`config.mk`:
```
export PLATFORM = ihp-sg13g2
export DESIGN_NAME = inst_cycle_ctrl
export DESIGN_NICKNAME = d
export VERILOG_FILES = /design/src/rtl/inst_cycle_ctrl.sv
export SDC_FILE = /design/constraint.sdc
export NUM_CORES = 1
export LEC_CHECK = 0
export BUFFER_PORTS_ARGS = -buffer_cell sg13g2_buf_2
export CAP_MARGIN = 20
export CORE_ASPECT_RATIO = 1.1
export CORE_MARGIN = 20
export CORE_UTILIZATION = 50
export DETAILED_ROUTE_END_ITERATION = 16
export MAX_ROUTING_LAYER = Metal4
export PLACE_DENSITY = 0.79
export SLEW_MARGIN = 30
export SYNTH_ARGS = -nofsm -noshare
export SYNTH_HDL_FRONTEND = slang
export SYNTH_SLANG_ARGS = --single-unit
```
`constraint.sdc`:
```
create_clock -name clk -period 3.8 [get_ports clk]
set_input_delay 0.76 -clock clk [delete_from_list [all_inputs] [get_ports clk]]
set_output_delay 0.76 -clock clk [all_outputs]
set_load 0.02 [all_outputs]
```
`src/rtl/inst_cycle_ctrl.sv`:
```
`default_nettype none
// ============================================================================
// Module      : inst_cycle_ctrl
// Description : Multi-cycle RV32 sequencer (IDLE/FETCH/DECODE/EXEC/WB/HALT)
//               that owns the PC, IR, retired count and halt/error status.
//               Optional fetch watchdog enabled by CTRL_FETCH_TIMEOUT_EN.
// Revision    : 1.0 - initial release
// ============================================================================
module inst_cycle_ctrl #(
    parameter logic [31:0] RESET_PC       = 32'h8000_0000,
    parameter int unsigned TIMEOUT_CYCLES = 255
) (
    input  logic        clk,
    input  logic        rst,
    input  logic        start,
    output logic        if_req,
    output logic [31:0] if_addr,
    input  logic        if_rvalid,
    input  logic [31:0] if_rdata,
    output logic [31:0] inst,
    input  logic [1:0]  idu_command,
    output logic        exu_valid,
    input  logic        exu_done,
    input  logic [31:0] next_pc,
    output logic        rf_wen,
    output logic [31:0] pc,
    output logic [31:0] instret,
    output logic        halt,
    output logic        err
);

    typedef enum logic [2:0] {
        S_IDLE   = 3'd0,
        S_FETCH  = 3'd1,
        S_DECODE = 3'd2,
        S_EXEC   = 3'd3,
        S_WB     = 3'd4,
        S_HALT   = 3'd5
    } state_t;

    localparam logic [1:0] c_CMD_ALU    = 2'b01;
    localparam logic [1:0] c_CMD_EXEC   = 2'b10;
    localparam logic [1:0] c_CMD_EBREAK = 2'b11;

    state_t      state_q, state_d;
    logic [31:0] pc_q, pc_d;
    logic [31:0] inst_q, inst_d;
    logic [31:0] npc_q, npc_d;
    logic [31:0] instret_q, instret_d;
    logic [1:0]  cmd_q, cmd_d;
    logic        halt_q, halt_d;
    logic        err_q, err_d;
    logic        if_req_q, if_req_d;
    logic        exu_valid_q, exu_valid_d;
    logic        rf_wen_q, rf_wen_d;
    logic        w_timeout;

`ifdef CTRL_FETCH_TIMEOUT_EN
    localparam int unsigned c_TO_W = $clog2(TIMEOUT_CYCLES + 1);

    logic [c_TO_W-1:0] to_cnt_q, to_cnt_d;

    // Counter idles at zero outside FETCH, so every FETCH entry starts clean.
    assign w_timeout = (state_q == S_FETCH) && (to_cnt_q == c_TO_W'(TIMEOUT_CYCLES - 1));
    assign to_cnt_d  = (state_q == S_FETCH && !if_rvalid && !w_timeout)
                     ? to_cnt_q + c_TO_W'(1) : '0;
`else
    logic w_unused_timeout;

    assign w_timeout        = 1'b0;
    assign w_unused_timeout = ^TIMEOUT_CYCLES;
`endif

    always_comb begin
        state_d   = state_q;
        pc_d      = pc_q;
        inst_d    = inst_q;
        npc_d     = npc_q;
        instret_d = instret_q;
        cmd_d     = cmd_q;
        halt_d    = halt_q;
        err_d     = err_q;

        case (state_q)
            S_IDLE: begin
                if (start) state_d = S_FETCH;
            end
            S_FETCH: begin
                if (if_rvalid) begin
                    inst_d  = if_rdata;
                    state_d = S_DECODE;
                end else if (w_timeout) begin
                    halt_d  = 1'b1;
                    err_d   = 1'b1;
                    state_d = S_HALT;
                end
            end
            S_DECODE: begin
                cmd_d = idu_command;
                case (idu_command)
                    c_CMD_ALU, c_CMD_EXEC: state_d = S_EXEC;
                    c_CMD_EBREAK: begin
                        halt_d  = 1'b1;
                        state_d = S_HALT;
                    end
                    default: begin
                        halt_d  = 1'b1;
                        err_d   = 1'b1;
                        state_d = S_HALT;
                    end
                endcase
            end
            S_EXEC: begin
                if (exu_done) begin
                    npc_d = next_pc;
                    // Misaligned target faults before any architectural update.
                    if (next_pc[1:0] != 2'b00) begin
                        halt_d  = 1'b1;
                        err_d   = 1'b1;
                        state_d = S_HALT;
                    end else if (cmd_q == c_CMD_ALU) begin
                        state_d = S_WB;
                    end else begin
                        pc_d      = next_pc;
                        instret_d = instret_q + 32'd1;
                        state_d   = S_FETCH;
                    end
                end
            end
            S_WB: begin
                pc_d      = npc_q;
                instret_d = instret_q + 32'd1;
                state_d   = S_FETCH;
            end
            S_HALT: begin
                state_d = S_HALT;
            end
            default: begin
                state_d = S_IDLE;
            end
        endcase

        if_req_d    = (state_d == S_FETCH);
        rf_wen_d    = (state_d == S_WB);
        exu_valid_d = (state_d == S_EXEC) && (state_q != S_EXEC);
    end

    always_ff @(posedge clk or posedge rst) begin
        if (rst) begin
            state_q     <= S_IDLE;
            pc_q        <= RESET_PC;
            inst_q      <= 32'd0;
            npc_q       <= 32'd0;
            instret_q   <= 32'd0;
            cmd_q       <= 2'b00;
            halt_q      <= 1'b0;
            err_q       <= 1'b0;
            if_req_q    <= 1'b0;
            exu_valid_q <= 1'b0;
            rf_wen_q    <= 1'b0;
`ifdef CTRL_FETCH_TIMEOUT_EN
            to_cnt_q    <= '0;
`endif
        end else begin
            state_q     <= state_d;
            pc_q        <= pc_d;
            inst_q      <= inst_d;
            npc_q       <= npc_d;
            instret_q   <= instret_d;
            cmd_q       <= cmd_d;
            halt_q      <= halt_d;
            err_q       <= err_d;
            if_req_q    <= if_req_d;
            exu_valid_q <= exu_valid_d;
            rf_wen_q    <= rf_wen_d;
`ifdef CTRL_FETCH_TIMEOUT_EN
            to_cnt_q    <= to_cnt_d;
`endif
        end
    end

    assign if_req    = if_req_q;
    assign if_addr   = pc_q;
    assign inst      = inst_q;
    assign exu_valid = exu_valid_q;
    assign rf_wen    = rf_wen_q;
    assign pc        = pc_q;
    assign instret   = instret_q;
    assign halt      = halt_q;
    assign err       = err_q;

endmodule
`default_nettype wire

```
==> run_results.csv <==
group,metric,value,unit
run_status,status,"finished, violations left",
run_status,violations,"fanout limit",
clock_network,ctsHoldBuffers,0,
routing,drtPass1Iterations,4,
routing,drc,0,
critical_path,crit_buf_inv,3,
clock_network,cts_repair_resize_count,0,
pwr,p_sw_share,23.5,%
clock_network,postCtsSetupBuffers,0,
yosys,syn_area,10900,µm²
min_path,min_path_cells,1,
grt,gr-usage-all-layers,11.4,%
placement,place_hpwl,16800,µm
timing,grt_setup_unrepaired,"no",
critical_path,regToRegStartpoint,"state_q[0]$_DFF_PP0_",
critical_path,rrSetupSlack,1.94,ns
timing,fin_crit,2.00,ns
critical_path,crit_path_max_incr_delay,0.32,ns
yosys,syn-instance-count,454,
die,start_util,51.4,%
routing,drt_iter0_markers,159,
yosys,synth-compound-area-share,1.08,%
pwr,intPower,0.00469,W
yosys,muxShareOfSynthArea,20.7,%
critical_path,reg2reg_depth,7,
timing,fin_skew,0.00784,ns
job,cap_violations,0,
die,io_pins,204,
critical_path,critical_path_class,"primary input to flop",
critical_path,critPathTopFamily,"simple AND/OR/NAND/NOR gates",
pwr,p_per_area,434,nW/µm²
timing,slew_viol_final,0,
min_path,hold_end,"instret[28]$_DFFE_PP0P_",
timing,tightestPinTransition,0.486,ns
critical_path,end_kind,"flop",
min_path,min_path_type,"flop to flop",
routing,ant_nets,0,
critical_path,cp-start-kind,"primary input",
clock_network,clock-root-buffer,"buf_8",
timing,final-setup-viol-count,0,
yosys,ys_seq_area_share,62.1,%
final_layout,syn_to_final_growth,29.8,%
critical_path,r2r-end,"inst[12]$_DFFE_PP0P_",
final_layout,final_util,66.7,%
routing,wl_metal2,11500,µm
routing,wl_metal3,9960,µm
routing,detail_route.wl_per_cell,30.9,µm
yosys,synth_xor_area_share,4.40,%
final_layout,final_common_cell,"buf_2",
clock_network,clock-sinks,138,
critical_path,cpMostUsedCell,"buf_1",
clock_network,clk_pin_slew,0.02,ns
pwr,p_clk_share,28.8,%
yosys,syn_avg_cell_area,24.0,µm²
clock_network,numCtsBuffers,49,
placement,routabilityCongestion,0.779,
die,die_area,35200,µm²
yosys,syn-num-nets,525,
clock_network,cts_tree,"built",
final_layout,nets,762,
final_layout,layout_common_cells,"buf_2 (204), dfrbpq_1 (138), mux2_1 (124)",
critical_path,crit_chain,"buf_2 -> nor2_1 -> nand4_1 -> nand2_1 -> buf_1 -> buf_1 -> mux2_1",
grt,grt_max_degree,17,
pwr,p_seq_share,48.3,%
timing,drv_fanout,1,
routing,drt-total-wl,21600,µm
pwr,peakVddDrop,5.22,mV
timing,final.setup.tns,0,ns
critical_path,slowest_stage,"nand4_1",
clock_network,clkLatencyLatePin,0.37,ns
routing,vias,4024,
yosys,synth_warnings,1,
placement,port_buffers,203,
yosys,ys_seq_elements,138,
grt,overflow,0,
die,die_h,195,µm
die,core,21200,µm²
pwr,p_comb_share,22.9,%
min_path,min-delay-start,"instret[28]$_DFFE_PP0P_",
die,die_width,181,µm
critical_path,crit_fanout,8,
timing,hold_viol_final,0,
critical_path,required,4.05,ns
final_layout,layout-drive-gt1-share,37.1,%
final_layout,diodes,0,
pwr,p_sw,0.00144,W
routing,metal4_length,119,µm
grt,antenna_found_initial,0,
grt,grt_pass1_vias,4450,
routing,avgViaCountPerCell,5.76,
yosys,synth-simple-area-share,7.10,%
grt,grt_pass1_wl,32800,µm
yosys,ys_types,28,
die,nWellTaps,0,
clock_network,ctsLongestPathBuffers,3,
clock_network,h-tree-depth,5,
die,rows,40,
timing,finalCritPeriodShare,52.5,%
yosys,synth_comb_area_leader,"multiplexers",
timing,clock.fmax,501,MHz
pwr,leakagePower,570,nW
timing,slew_headroom,80.6,%
critical_path,critPathArrivalTime,2.24,ns
-- cell usage after synthesis, drive strengths merged --
| library cell | count | area (µm²) |
|---|---|---|
| mux2 | 124 | 2250 |
| nor3 | 5 | 45.4 |
| nand3b | 1 | 12.7 |
| inv | 10 | 54.4 |
| and2 | 4 | 36.3 |
| nor2b | 2 | 21.8 |
| and3 | 2 | 25.4 |
| nand2b | 5 | 45.4 |
| o21ai | 5 | 45.4 |
| xnor2 | 28 | 406 |
| a21o | 1 | 12.7 |
| nand3 | 13 | 118 |
| nor2 | 10 | 72.6 |
| a22oi | 2 | 21.7 |
| nor4 | 5 | 87.1 |
| nand4 | 11 | 120 |
| xor2 | 5 | 72.6 |
| buf | 57 | 452 |
| nand2 | 20 | 145 |
| and4 | 3 | 43.5 |
| dfrbpq | 138 | 6760 |
| a21oi | 3 | 38.1 |
-- layer usage --
metal / global-route usage, % / up-vias / share of wire [%]
Metal1: - / 2136 / -
Metal2: 20.3 / 1871 / 53
Metal3: 13.3 / 17 / 46
Metal4: 0 / 0 / 0.55
Metal5: - / - / 0
-- how the worst max path moves through the flow --
stage | cells after the start | from | to | slack [ns]
floorplan | 1 | rst | cmd_q[0]$_DFFE_PP0P_ | 0.48
global placement | 7 | next_pc[0] | if_addr[23]$_DFFE_PP0P_ | 1.45
detailed placement | 7 | next_pc[0] | if_addr[24]$_DFFE_PP0P_ | 1.39
CTS | 7 | next_pc[0] | if_addr[19]$_DFFE_PP0P_ | 1.78
global route | 7 | next_pc[0] | if_addr[20]$_DFFE_PP0P_ | 1.69
finish | 7 | next_pc[0] | if_addr[19]$_DFFE_PP0P_ | 1.80
-- metrics by stage --
| step | cells | hold slack, ns | power (W) | area, µm² | worst slack [ns] |
|---|---|---|---|---|---|
| after CTS | 699 | 0.288 | 0.00618 | 14100 | 1.78 |
| final | 699 | 0.285 | 0.00613 | 14100 | 1.80 |
| after floorplan | 454 | 0.262 | 0.00387 | 10900 | 0.476 |
| after global routing | 699 | 0.298 | 0.00638 | 14100 | 1.69 |
| after global placement | 640 | 0.269 | 0.00436 | 12600 | 1.45 |
| after detailed placement | 640 | 0.276 | 0.00439 | 12600 | 1.39 |
-- registers in the layout (all words and copies together) (netlist names) --
signal     cells
npc_q         32
cmd_q          2
halt           1
exu_valid      1
state_q        3
rf_wen         1
if_addr       32
err            1
inst          32
if_req         1
instret       32
-- kinds of logic after synthesis --
kind of cell	after synthesis
buffers and inverters	67
multiplexers	124
flip-flops	138
AND/OR/NAND/NOR	81
XOR/XNOR	33
AO/OA/AOI/OAI	11
-- power by group through the flow --
stage / Sequential [W] / Clock (W) / Combinational, W
5_1_grt: 0.00301 / 0.00186 / 0.00150
3_3_place_gp: 0.00296 / 0 / 0.00140
6_report: 0.00296 / 0.00177 / 0.00141
3_5_place_dp: 0.00297 / 0 / 0.00142
4_1_cts: 0.00297 / 0.00179 / 0.00143
2_1_floorplan: 0.00313 / 0 / 0.000732
-- final cells by class --
class	count	area, µm²
Timing Repair Buffer	243	2130
Multi-Input combinational cell	249	3620
Fill cell	926	7070
Clock inverter	10	54.4
Sequential cell	138	6760
Clock buffer	49	1500
Inverter	10	54.4
-- worst reg2reg max path, delay by kind of cell, from the launching register on --
family	cells	stage delay, ns
buf+inv	5	0.95
flops	1	0.18
simple gates	1	0.41
mux	1	0.21
Power figures use the tool's default switching activity.
